$ cat src/rtl/wb_trace_fifo.sv
`default_nettype none
// wb_trace_fifo: first-word-fall-through buffer of retired WB register writes, with sequence tags and drop accounting.
// Revision 1.0
module wb_trace_fifo #(
  parameter int DEPTH  = 16,
  parameter int SEQ_W  = 16,
  parameter int DROP_W = 16
) (
  input  logic                       clk,
  input  logic                       reset,
  input  logic                       trace_en,
  input  logic                       clr_ovf,
  input  logic [31:0]                debug_wb_pc,
  input  logic                       debug_wb_rf_wen,
  input  logic [4:0]                 debug_wb_rf_addr,
  input  logic [31:0]                debug_wb_rf_wdata,
  output logic                       trace_valid,
  input  logic                       trace_ready,
  output logic [31:0]                trace_pc,
  output logic [4:0]                 trace_addr,
  output logic [31:0]                trace_wdata,
  output logic [SEQ_W-1:0]           trace_seq,
  output logic [$clog2(DEPTH):0]     fifo_count,
  output logic                       ovf_sticky,
  output logic [DROP_W-1:0]          drop_cnt
);

  localparam int AW = $clog2(DEPTH);
  localparam int CW = AW + 1;
  localparam logic [CW-1:0] DEPTH_C = CW'(DEPTH);

  logic [31:0]      pc_mem   [DEPTH];
  logic [4:0]       addr_mem [DEPTH];
  logic [31:0]      data_mem [DEPTH];
  logic [SEQ_W-1:0] seq_mem  [DEPTH];

  logic [AW-1:0]    wr_ptr;
  logic [AW-1:0]    rd_ptr;
  logic [CW-1:0]    count;
  logic [SEQ_W-1:0] seq;

  logic cap;
  logic pop;
  logic push;
  logic drop;

  assign cap         = trace_en & debug_wb_rf_wen & (debug_wb_rf_addr != 5'd0);
  assign trace_valid = (count != '0);
  assign pop         = trace_valid & trace_ready;
  // A full FIFO still accepts a commit when the head leaves in the same cycle.
  assign push        = cap & ((count < DEPTH_C) | pop);
  assign drop        = cap & ~push;

  always_ff @(posedge clk) begin
    if (reset) begin
      wr_ptr     <= '0;
      rd_ptr     <= '0;
      count      <= '0;
      seq        <= '0;
      ovf_sticky <= 1'b0;
      drop_cnt   <= '0;
    end else begin
      if (push) wr_ptr <= wr_ptr + 1'b1;
      if (pop)  rd_ptr <= rd_ptr + 1'b1;
      case ({push, pop})
        2'b10:   count <= count + 1'b1;
        2'b01:   count <= count - 1'b1;
        default: count <= count;
      endcase
      // Dropped commits still consume a sequence number so consumers can spot gaps.
      if (cap) seq <= seq + 1'b1;
      if (clr_ovf) begin
        ovf_sticky <= 1'b0;
        drop_cnt   <= '0;
      end else if (drop) begin
        ovf_sticky <= 1'b1;
        if (drop_cnt != {DROP_W{1'b1}}) drop_cnt <= drop_cnt + 1'b1;
      end
    end
  end

  always_ff @(posedge clk) begin
    if (!reset && push) begin
      pc_mem[wr_ptr]   <= debug_wb_pc;
      addr_mem[wr_ptr] <= debug_wb_rf_addr;
      data_mem[wr_ptr] <= debug_wb_rf_wdata;
      seq_mem[wr_ptr]  <= seq;
    end
  end

  assign fifo_count  = count;
  assign trace_pc    = trace_valid ? pc_mem[rd_ptr]   : '0;
  assign trace_addr  = trace_valid ? addr_mem[rd_ptr] : '0;
  assign trace_wdata = trace_valid ? data_mem[rd_ptr] : '0;
  assign trace_seq   = trace_valid ? seq_mem[rd_ptr]  : '0;

endmodule
`default_nettype wire

$ cat config.mk
export PLATFORM = ihp-sg13g2
export DESIGN_NAME = wb_trace_fifo
export DESIGN_NICKNAME = d
export VERILOG_FILES = /design/src/rtl/wb_trace_fifo.sv
export SDC_FILE = /design/constraint.sdc
export NUM_CORES = 1
export LEC_CHECK = 0
export BUFFER_PORTS_ARGS = -buffer_cell sg13g2_buf_2
export CAP_MARGIN = 10
export CORE_ASPECT_RATIO = 0.9
export CORE_MARGIN = 20
export CORE_UTILIZATION = 50
export CTS_CLUSTER_DIAMETER = 120
export DETAILED_ROUTE_END_ITERATION = 10
export PLACE_DENSITY = 0.69
export SETUP_SLACK_MARGIN = 0.02
export SLEW_MARGIN = 25
export SYNTH_ARGS = -nofsm -noshare
export SYNTH_HDL_FRONTEND = slang
export SYNTH_SLANG_ARGS = --single-unit
$ cat constraint.sdc
create_clock -name clk -period 1.85 [get_ports clk]
set_clock_uncertainty 0.2 [all_clocks]
set_input_delay 0.185 -clock clk [delete_from_list [all_inputs] [get_ports clk]]
set_output_delay 0.185 -clock clk [all_outputs]
set_load 0.01 [all_outputs]
**Word-level counts from Yosys, hierarchy flattened**

Memories as Yosys holds them, arrays and structs flattened. A register that Yosys moved wholly into a read port is not among the register bits.
Index checks and enable logic that the tools add are counted.

- Bits in registers: 46
- Memory bits (writable): 1360
- Memories kept: 4

Memories:

| name | depth | width | read ports | clocked after memory_dff | write ports | RTL line | source |
|---|---|---|---|---|---|---|---|
| data_mem | 16 | 32 | 1 | 1 | 1 | 34 | `logic [31:0] data_mem [DEPTH];` |
| pc_mem | 16 | 32 | 1 | 1 | 1 | 32 | `logic [31:0] pc_mem [DEPTH];` |
| seq_mem | 16 | 16 | 1 | 1 | 1 | 35 | `logic [SEQ_W-1:0] seq_mem [DEPTH];` |
| addr_mem | 16 | 5 | 1 | 1 | 1 | 33 | `logic [4:0] addr_mem [DEPTH];` |

- Add/subtract/negate cells: 6
- Magnitude comparators: 1
- Eq/ne operators: 3
- Multiplexer cells: 15
- Bitwise operators: 7
- Reduce and logical (&&, ||, !) cells: 7

Operators with widths:

| kind | number |
|---|---|
| 2-to-1 mux 32 bit | 2 |
| adder 16 x 1 -> 16 bit (second input constant) | 2 |
| 2-to-1 mux 4 bit | 8 |
| 2-to-1 mux 16 bit | 1 |
| != test 16 bit (second input constant) | 1 |
| one-hot mux 5 bit (2 select lines) | 1 |
| nonzero test 5 bit | 2 |
| adder 4 x 1 -> 4 bit (second input constant) | 2 |
| adder 5 x 1 -> 5 bit (second input constant) | 1 |
| bitwise AND 1 bit | 5 |
| < comparator 5 bit (second input constant) | 1 |
| 2-to-1 mux 5 bit | 1 |
| subtractor 5 x 1 -> 5 bit (second input constant) | 1 |
| == test 2 x 1 -> 1 bit (second input constant) | 1 |
| == test 2 bit (second input constant) | 1 |
| 2-to-1 mux 1 bit | 2 |
| AND reduction 2 bit | 1 |
| nonzero test 2 bit | 1 |
| OR reduction 2 bit | 1 |
| logical AND 1 bit | 1 |
| zero test 1 bit | 1 |
| NOT 1 bit | 1 |
| OR 1 bit | 1 |

**Longest topological paths before layout**

Gate-level depths: netlist (run 1).

- Word-level depth: 7
- Gate-level depth with buffers: 11
- Gate-level depth less buffers: 5

**Worst setup path after synthesis (run 1)**

OpenSTA, ideal clock, no wires.

- Kind: input port to flip-flop
- Start: input debug_wb_rf_addr[3]
- End: memory data_mem[4][0]
- Setup time: 0.122 ns
- Data arrival time: 1.236 ns
- Slack: 0.291 ns
- Stages: 11
- Buffers on the path: 6
- Cells stage by stage: buf_8 > nor4_2 > and2_1 > buf_8 > buf_16 > nor4_1 > nand2_1 > buf_8 > buf_16 > buf_16 > mux2_1

- Cells in the longest elaborated chain, start to end: 6

RTL lines:

| element | RTL line | source |
|---|---|---|
| from (decl) | 15 | `input logic [4:0] debug_wb_rf_addr,` |
| nonzero test 5 bit | 47 | `assign cap = trace_en & debug_wb_rf_wen & (debug_wb_rf_addr != 5'd0);` |
| bitwise AND 1 bit | 47 |  |
| bitwise AND 1 bit | 51 | `assign push = cap & ((count < DEPTH_C) \| pop);` |
| logical AND 1 bit | 83 | `if (!reset && push) begin` |
| 2-to-1 mux 1 bit | 83 |  |
| 2-to-1 mux 1 bit (not written as such) | 86 | `data_mem[wr_ptr] <= debug_wb_rf_wdata;` |
| to (decl) | 34 |  |

Every way passes these cells.

==> results_dict.tcl, run 1 <==
set metrics [dict create \
    yosysUniqueCellTypes 36 \
    port_buffers 182 \
    relSlewSlack 0.8411 \
    yosysSeqAreaShare 0.5694 \
    numCtsBuffers 226 \
    ys_seq_elements 1410 \
    io_pins 183 \
    wl_per_cell_um 33.33 \
    initial_core_util 0.5070 \
    worst-path-buf-inv 7 \
    detail-route-antenna-nets 0 \
    power_frac_seq 0.531 \
    rsz0062_at_grt "yes" \
    hold_path_end "data_mem[15][21]" \
    htreeDepth 5 \
    setup_violations 85 \
    worstMarginPinSlew_ns 0.3984 \
    final_nets 6621 \
    hpwl_um 163300 \
    fmax_mhz 468.1 \
    n_antenna_cell 0 \
    via_count 37868 \
    netlist_area_mm2 0.1213 \
    cp-end-kind "primary output" \
    path_cells "buf_4 -> buf_16 -> buf_1 -> buf_8 -> buf_16 -> buf_2 -> mux4_1 -> mux2_1 -> nand2_1 -> o21ai_1 -> buf_2" \
    power_w 0.08233 \
    hold_ws_ns 0.1130 \
    antenna_found_initial 0 \
    tap_cells 0 \
    core_area_mm2 0.2393 \
    regToRegSetupSlack_ns 0.07 \
    synth_warnings 1 \
    syn_inst 4280 \
    dieHeight_um 507.3 \
    critPathKind "reg -> out" \
    grt_max_degree 17 \
    layout-drive-gt1-share 0.1692 \
    wl_metal4_um 1550 \
    outcome "complete, but fails checks" \
    max_stage_delay_ns 0.25 \
    clk_pin_slew_ns 0.02 \
    clock-root-buffer "buf_16" \
    maxCapViolCount 0 \
    drc 0 \
    peakVddDrop_mv 14.74 \
    hold_path.class "reg -> reg" \
    synth_top_area_frac 0.5694 \
    numClockSinks 1410 \
    min_period_ns 2.136 \
    synth-main-ff-cell "dfrbpq_1" \
    r2r_end "seq_mem[13][12]" \
    cts.path.max_buffers 4 \
    area_delta_synth_final_pct 26.69 \
    die_area_mm2 0.2837 \
    syn_avg_cell_area_um2 28.34 \
    rows 122 \
    insertion_delay_ns 0.43 \
    drt-initial-drc-count 1277 \
    crit_path_start_kind "flop" \
    r2r_start "fifo_count[4]" \
    netlist_top_cells_area "dfrbpq_1 (57%), mux2_1 (22%), mux4_1 (11%), buf_16 (2.2%), buf_8 (1.7%)" \
    failed_checks "fanout limit, setup timing" \
    finalWorstSetupSlack_ns -0.2861 \
    maxSlewViolCount 0 \
    drv_fanout 1 \
    final_hold_viol_count 0 \
    first_pass_iters 4 \
    gp_congestion 0.4759 \
    cts_tree "done" \
    crit_slowest_cell "dfrbpq_2" \
    grt_overflow 0 \
    drt-metal2-wl_um 116500 \
    wl_metal3_um 100600 \
    synth_top_area_cell "dfrbpq_1" \
    pwr-share-comb 0.125 \
    grt.total_usage 0.09755 \
    maxUsedRoutingLayer "Metal4" \
    routed_wl_um 218700 \
    p_sw_frac 0.1757 \
    grt_pass1_wl_um 327000 \
    path_max_fanout 8 \
    required_ns 1.46 \
    min_period_over_period 1.155 \
    cp.arrival_ns 1.75 \
    die_w_um 559.2 \
    clockPowerShare 0.345 \
    worstHoldStart "data_mem[15][21]" \
    p_per_area_mw_per_mm2 535.6 \
    via_per_inst 5.772 \
    cpLargestDelayFamily "buffers and inverters" \
    hold_depth 1 \
    grt_pass1_vias 42230 \
    power.internal_w 0.06785 \
    rr_worst_depth 9 \
    p_leak_nw 6730 \
    p_sw_w 0.01447 \
]
==> Yosys cell counts (4+ instances only) <==
cell	number
mux2_1	1451
dfrbpq_1	1410
mux4_1	340
buf_1	261
nand2_1	110
a21oi_1	100
o21ai_1	93
nor2b_1	88
buf_8	86
buf_16	60
buf_2	59
nor2_1	45
buf_4	35
nand3_1	23
xnor2_1	15
inv_1	12
nand4_1	11
and2_1	9
nor3_1	9
nor4_1	9
xor2_1	9
nand2_2	7
a21o_1	5
nor4_2	5
or3_1	5
and3_1	4
==> per-stage QoR <==
step,instances,instance area (um^2),worst slack (ns),utilization,setup TNS (ns)
2_1_floorplan,5689,131500,0.2915,-,0
3_3_place_gp,6155,137000,-0.1958,0.5726,-23.48
3_5_place_dp,6155,137000,-0.2004,0.5726,-26.13
4_1_cts,6524,152100,-0.4196,0.6357,-28.70
5_1_grt,6561,153700,-0.4896,0.6423,-35.69
6_report,6561,153700,-0.2861,0.6423,-17.56
==> cell type report <==
class / instances / area (um^2)
Clock buffer: 243 / 10980
Timing Repair Buffer: 1130 / 18310
Multi-Input combinational cell: 2355 / 45020
Sequential cell: 1410 / 69090
Inverter: 13 / 72.58
Tie cell: 1410 / 10230
Fill cell: 10332 / 85590
==> power groups by stage <==
stage	Sequential (W)	Clock, W	Combinational (W)
2_1_floorplan	0.0438	0	0.00557
3_3_place_gp	0.0440	0	0.00893
3_5_place_dp	0.0440	0	0.00896
4_1_cts	0.0437	0.0285	0.00994
5_1_grt	0.0438	0.0296	0.0111
6_report	0.0437	0.0284	0.0103
==> sequential cells by signal (all words and copies together) (netlist names), 4 cells and up, named ones only <==
signal      cells
seq            16
pc_mem        512
drop_cnt       16
fifo_count      5
rd_ptr          4
seq_mem       256
addr_mem       80
wr_ptr          4
data_mem      512
==> layer usage <==
layer   up-vias  global-route usage
Metal1    20235                   -
Metal2    17358              0.2300
Metal3      275              0.1657
Metal4        0                   0
Metal5        -                   0
==> placed cells by master, fill, tap and decap left out, types with 42 or more instances in the layout <==
master         synthesis  routed
buf_16                60     372
buf_8                 86     192
buf_1                261     337
buf_2                 59     285
nor2b_1               88      43
a21oi_2                1      42
mux2_1              1451    1450
nand2_2                7      43
o21ai_1               93      93
nor2b_2                0      45
dfrbpq_1            1410    1404
mux4_1               340     340
dlygate4sd3_1          0      77
tiehi                  1    1410
nor2_1                45      44
a21oi_1              100      59
nand2_1              110      74
buf_4                 35     110
==> worst max path at each step <==
stage / end / depth (start not counted) / slack (ns) / from
CTS: trace_pc[12] / 9 / -0.42 / flop
global placement: pc_mem[13][6] / 10 / -0.20 / debug_wb_rf_addr[0]
floorplan: data_mem[4][0] / 11 / 0.29 / debug_wb_rf_addr[3]
detailed placement: pc_mem[13][0] / 10 / -0.20 / debug_wb_rf_addr[4]
global route: trace_pc[12] / 9 / -0.49 / flop
finish: trace_seq[11] / 11 / -0.29 / flop
==> worst reg2reg max path: stages (launching register included) <==
cell,delay [ns]
dfrbpq_1,0.18
buf_1,0.15
nor2b_1,0.11
buf_4,0.12
nor4_2,0.15
nand4_1,0.16
buf_1,0.14
buf_2,0.16
buf_2,0.15
mux2_1,0.15
==> what timing repair did <==
item	in CTS	in global routing
hold buffers	77	0
resized for setup	271	159
pin swaps	37	58
setup buffers	49	47
hold endpoints to repair	990	0
endpoints found under the setup margin	138	618
==> logic make-up after synthesis <==
logic type      synth area share
buf+inv                  0.06397
simple gates             0.02450
mux                       0.3238
other cells           0.00005982
compound gates           0.01543
xor+xnor                0.002872
flops                     0.5694
Note: power is estimated with default switching activity, not from simulation.
==> run 2, diff against run 1 <==
--- a/config.mk
+++ b/config.mk
@@ -9,3 +9,3 @@
 export CAP_MARGIN = 10
-export CORE_ASPECT_RATIO = 0.9
+export CORE_ASPECT_RATIO = 0.7
 export CORE_MARGIN = 20
--- a/constraint.sdc
+++ b/constraint.sdc
@@ -4,2 +4,2 @@
 set_output_delay 0.185 -clock clk [all_outputs]
-set_load 0.01 [all_outputs]
+set_load 0.05 [all_outputs]
==> run 2 against run 1 <==
- the run still ends with fanout limit, setup timing unresolved
- routed wire length is 1.2% higher
- non-clock buffer count is 4 lower
- cell area about the same
- clock-buffer cell count shrank 1
- hold slack barely moved
- highest routed layer is now Metal5
==> results_dict.tcl, run 2 (synthesis gave the netlist of run 1 again) <==
set metrics [dict create \
    outcome "complete, but fails checks" \
    failed_checks "fanout limit, setup timing" \
    utilization 0.6400 \
    gp_congestion 0.4861 \
    numClockSinks 1410 \
    pre_cts_ws_ns -0.4090 \
    grt_pass1_wl_um 330400 \
    setup_violations 85 \
    initial_core_util 0.5050 \
    crit_path_start_kind "flop" \
    maxCapViolCount 0 \
    r2r_start "fifo_count[4]" \
    final_nets 6617 \
    min_period_over_period 1.181 \
    maxSlewViolCount 0 \
    rsz0062_at_grt "yes" \
    numCtsBuffers 226 \
    cp-end-kind "primary output" \
    hold_ws_ns 0.1126 \
    finalWorstSetupSlack_ns -0.3349 \
    path_max_fanout 7 \
    first_pass_iters 6 \
    port_buffers 182 \
    p_per_area_mw_per_mm2 544.3 \
    area_delta_synth_final_pct 26.75 \
    layout_common_cells "mux2_1 (1451), tiehi (1410), dfrbpq_1 (1406), buf_16 (356), mux4_1 (340)" \
    grt.total_usage 0.09848 \
    min_period_ns 2.185 \
    hold_path.class "reg -> reg" \
    rr_worst_depth 7 \
    dieHeight_um 452.1 \
    wl_per_cell_um 33.75 \
    io_pins 183 \
    htreeDepth 5 \
    insertion_delay_ns 0.43 \
    final_common_cell "mux2_1" \
    relSlewSlack 0.7993 \
    clock-root-buffer "buf_16" \
    grt_overflow 0 \
    routed_wl_um 221300 \
    critPathKind "reg -> out" \
    required_ns 1.46 \
    cts.path.max_buffers 4 \
    top_regs "data_mem x512, pc_mem x512, seq_mem x256" \
    grt_max_degree 17 \
    clk_pin_slew_ns 0.02 \
    peakVddDrop_mv 18.38 \
    die_w_um 628.7 \
    p_leak_nw 6796 \
    die_area_mm2 0.2843 \
    via_per_inst 5.836 \
    regToRegSetupSlack_ns 0.13 \
    worstMarginPinSlew_ns 0.5032 \
    fmax_mhz 457.7 \
    n_antenna_cell 0 \
    cp.arrival_ns 1.80 \
    drt-initial-drc-count 1387 \
    grt_pass1_vias 42942 \
    drc 0 \
    endpoint "trace_pc[9]" \
    final_hold_viol_count 0 \
    hpwl_um 165500 \
    rows 108 \
    detail-route-antenna-nets 0 \
    r2r_end "data_mem[1][5]" \
    tap_cells 0 \
    antenna_found_initial 1 \
    cts_tree "done" \
    layout-drive-gt1-share 0.1646 \
    drv_fanout 1 \
    via_count 38264 \
    core_area_mm2 0.2402 \
]
## run 2: cell types whose count changed in the layout (fill, tap and decap cells not counted), sizes merged
cell | previous run | this run
inv | 13 | 14
dlygate4sd3 | 77 | 74
buf | 1296 | 1294
## run 2: how the worst min path moves through the flow
stage	start	end	slack, ns	cells after the start
after CTS	debug_wb_rf_wdata[0]	data_mem[2][0]	0.005	3
after detailed placement	ovf_sticky	ovf_sticky	0.11	2
after global routing	debug_wb_rf_wdata[0]	data_mem[2][0]	0.02	3
final	data_mem[0][7]	data_mem[0][7]	0.11	1
after floorplan	rd_ptr[3]	flop	0.09	2
after global placement	ovf_sticky	ovf_sticky	0.1	2
## run 2: layout make-up
| type | instances | area [um^2] |
|---|---|---|
| fillers | 10361 | 86480 |
| flip-flops and latches | 1410 | 69080 |
| multi-input cells | 2355 | 44870 |
| repair buffers | 1126 | 18530 |
| clock buffers | 242 | 10980 |
| tie cells | 1410 | 10230 |
| inverters | 13 | 72.58 |
| clock inverters | 1 | 5.443 |
## run 2: layer usage
layer   track usage  routed length (um)  vias up
Metal1            -                   -    20237
Metal4    0.0002908                1430        4
Metal2       0.2202              112000    17751
Metal3       0.1770              107900      272
Metal5            0                  17        -
## run 2: per-stage QoR
stage	std cells	power, W	TNS (ns)	instance area, um^2
after floorplan	5689	0.05058	0	131500
after global routing	6557	0.08580	-37.18	153800
after detailed placement	6182	0.05429	-337.33	137800
after global placement	6181	0.05421	-353.21	137800
final	6557	0.08370	-18.54	153800
after CTS	6539	0.08375	-33.83	152700
## run 2: critical path, cell delays in order, from the launching register on
cell and delay (ns):
dfrbpq_2 0.20, buf_2 0.12, buf_8 0.11, buf_8 0.10
buf_8 0.09, mux4_1 0.20, nor2b_1 0.10, a21oi_1 0.05
o21ai_1 0.20, buf_4 0.20
## run 2: timing repair
action                     in CTS  in global routing
pin swaps                      51                 51
setup endpoints to repair      86                112
hold buffers                   74                  0
resized for setup             314                113
hold endpoints to repair      971                  0
setup buffers                  40                 23
## run 2: report_power, final
part	switching, W	total [W]	internal [W]
registers	0.000500	0.0437	0.0432
logic	0.00579	0.0115	0.00573
clock network	0.00948	0.0285	0.0190
total	0.0158	0.0837	0.0679
==> run 3, diff against run 2 <==
Settings changed: PLACE_DENSITY 0.69 to 0.68.
==> run 3 against run 2 <==
- the flow still finishes with violations (fanout limit, setup timing)
- non-clock buffer count rose by 80
- sequential share of layout area fell by 0.55 points
- register-to-register slack got worse by 0.04 ns
- routed wire length rose by 3.0%
==> results_dict.tcl, run 3 (synthesis gave the netlist of run 1 again) <==
set metrics [dict create \
    outcome "complete, but fails checks" \
    failed_checks "fanout limit, setup timing" \
    io_pins 183 \
    rr_worst_depth 10 \
    dpl_cell_area_mm2 0.1370 \
    worstMarginPinSlew_ns 0.3624 \
    final_common_cell "mux2_1" \
    min_period_over_period 1.175 \
    via_per_inst 5.781 \
    initial_core_util 0.5050 \
    wl_per_cell_um 34.33 \
    cp.arrival_ns 1.79 \
    rsz0062_at_grt "yes" \
    clk_pin_slew_ns 0.02 \
    grt_max_degree 17 \
    grt.total_usage 0.1011 \
    port_buffers 182 \
    drv_fanout 1 \
    setup_violations 85 \
    grt_overflow 0 \
    grt_pass1_wl_um 336300 \
    gp_congestion 0.4799 \
    via_count 38377 \
    maxCapViolCount 0 \
    hold_path.class "in -> reg" \
    rows 108 \
    finalWorstSetupSlack_ns -0.3233 \
    crit_slowest_cell "dfrbpq_2" \
    cts_tree "done" \
    area_delta_synth_final_pct 28.32 \
    hold_ws_ns 0.1100 \
    path_max_fanout 7 \
    fin_area_mm2 0.1557 \
    endpoint "trace_wdata[11]" \
    numCtsBuffers 227 \
    dieHeight_um 452.1 \
    required_ns 1.46 \
    drc 0 \
    detail-route-antenna-nets 0 \
    tap_cells 0 \
    top_regs "data_mem x512, pc_mem x512, seq_mem x256" \
    die_area_mm2 0.2843 \
    core_area_mm2 0.2402 \
    drt-initial-drc-count 1467 \
    die_w_um 628.7 \
    layout-drive-gt1-share 0.1737 \
    pre_cts_ws_ns -0.5148 \
    insertion_delay_ns 0.44 \
    cp-end-kind "primary output" \
    r2r_start "fifo_count[4]" \
    cts.path.max_buffers 4 \
    final_hold_viol_count 0 \
    final.setup.tns_ns -20.85 \
    max_stage_delay_ns 0.20 \
    crit_path_start_kind "flop" \
    final_nets 6698 \
    hpwl_um 167000 \
    routed_wl_um 227900 \
    relSlewSlack 0.8555 \
    layout_common_cells "mux2_1 (1450), tiehi (1410), dfrbpq_1 (1406), buf_16 (381), buf_1 (353)" \
    numClockSinks 1410 \
    antenna_found_initial 0 \
    first_pass_iters 4 \
    min_period_ns 2.173 \
    maxSlewViolCount 0 \
    path_cells "buf_16 -> buf_16 -> buf_16 -> buf_16 -> buf_8 -> buf_16 -> mux4_1 -> mux2_1 -> nand2_2 -> o21ai_1 -> buf_4" \
    fmax_mhz 460.1 \
    clock-root-buffer "buf_16" \
    n_antenna_cell 0 \
    htreeDepth 5 \
    power_w 0.08527 \
    p_leak_nw 6734 \
    regToRegSetupSlack_ns 0.09 \
    grt_pass1_vias 43007 \
    peakVddDrop_mv 21.63 \
    r2r_end "pc_mem[11][19]" \
    cpMostUsedCell "buf_16" \
    critPathKind "reg -> out" \
    p_per_area_mw_per_mm2 547.7 \
]
run 3: cell count changes in the layout (fill, tap and decap cells not counted), moves of 2 or more:
cell	before	now
nand2_1	77	79
buf_2	232	238
nor2b_1	60	33
buf_1	328	353
buf_8	240	232
dlygate4sd3_1	74	101
nor2b_2	28	55
buf_4	138	145
nand2_2	40	38
buf_16	356	381
a21oi_2	31	47
a21oi_1	70	54
run 3: worst max-delay path: cells and delay by family, from the launching register on:
| family | cells | cell delay (ns) |
|---|---|---|
| compound gates | 1 | 0.08 |
| mux | 2 | 0.33 |
| buf+inv | 7 | 0.66 |
| flops | 1 | 0.20 |
| simple gates | 1 | 0.07 |
run 3: report_power, final:
part           total, W  switching (W)  internal (W)
clock network    0.0287        0.00952        0.0191
registers        0.0437       0.000508        0.0432
logic            0.0129        0.00608       0.00685
run 3: repair_timing:
item | 4_1_cts | 5_1_grt
pin swaps | 62 | 76
hold buffers | 100 | 1
setup buffers | 64 | 77
resized for setup | 357 | 202
endpoints found under the hold margin | 994 | 1
endpoints found under the setup margin | 102 | 188
run 3: how the worst min path moves through the flow:
stage / startpoint / to / slack (ns) / depth (start not counted)
2_1_floorplan: rd_ptr[3] / flop / 0.09 / 2
3_3_place_gp: ovf_sticky / ovf_sticky / 0.09 / 2
3_5_place_dp: ovf_sticky / ovf_sticky / 0.10 / 2
4_1_cts: debug_wb_rf_wdata[17] / data_mem[14][17] / 0.00001 / 3
5_1_grt: debug_wb_pc[18] / pc_mem[10][18] / 0.009 / 3
6_report: debug_wb_pc[18] / pc_mem[10][18] / 0.11 / 3
run 3: final cells by class:
type                       count  area, um^2
fill                       10253       84570
sequential                  1410       69080
multi-input combinational   2355       45060
timing repair buffer        1206       20180
clock buffer                 244       11050
tie                         1410       10230
inverter                      13       72.58
run 3: per-stage QoR:
step	utilization	cells
floorplan	-	5689
global placement	0.5704	6162
detailed placement	0.5705	6165
CTS	0.6387	6571
global route	0.6480	6638
finish	0.6480	6638
run 3: per-layer routing:
layer	global-route usage	up-vias	wire, um
Metal4	0.0002472	0	1247
Metal1	-	20387	-
Metal2	0.2228	17779	114400
Metal5	0	-	0
Metal3	0.1843	211	112300
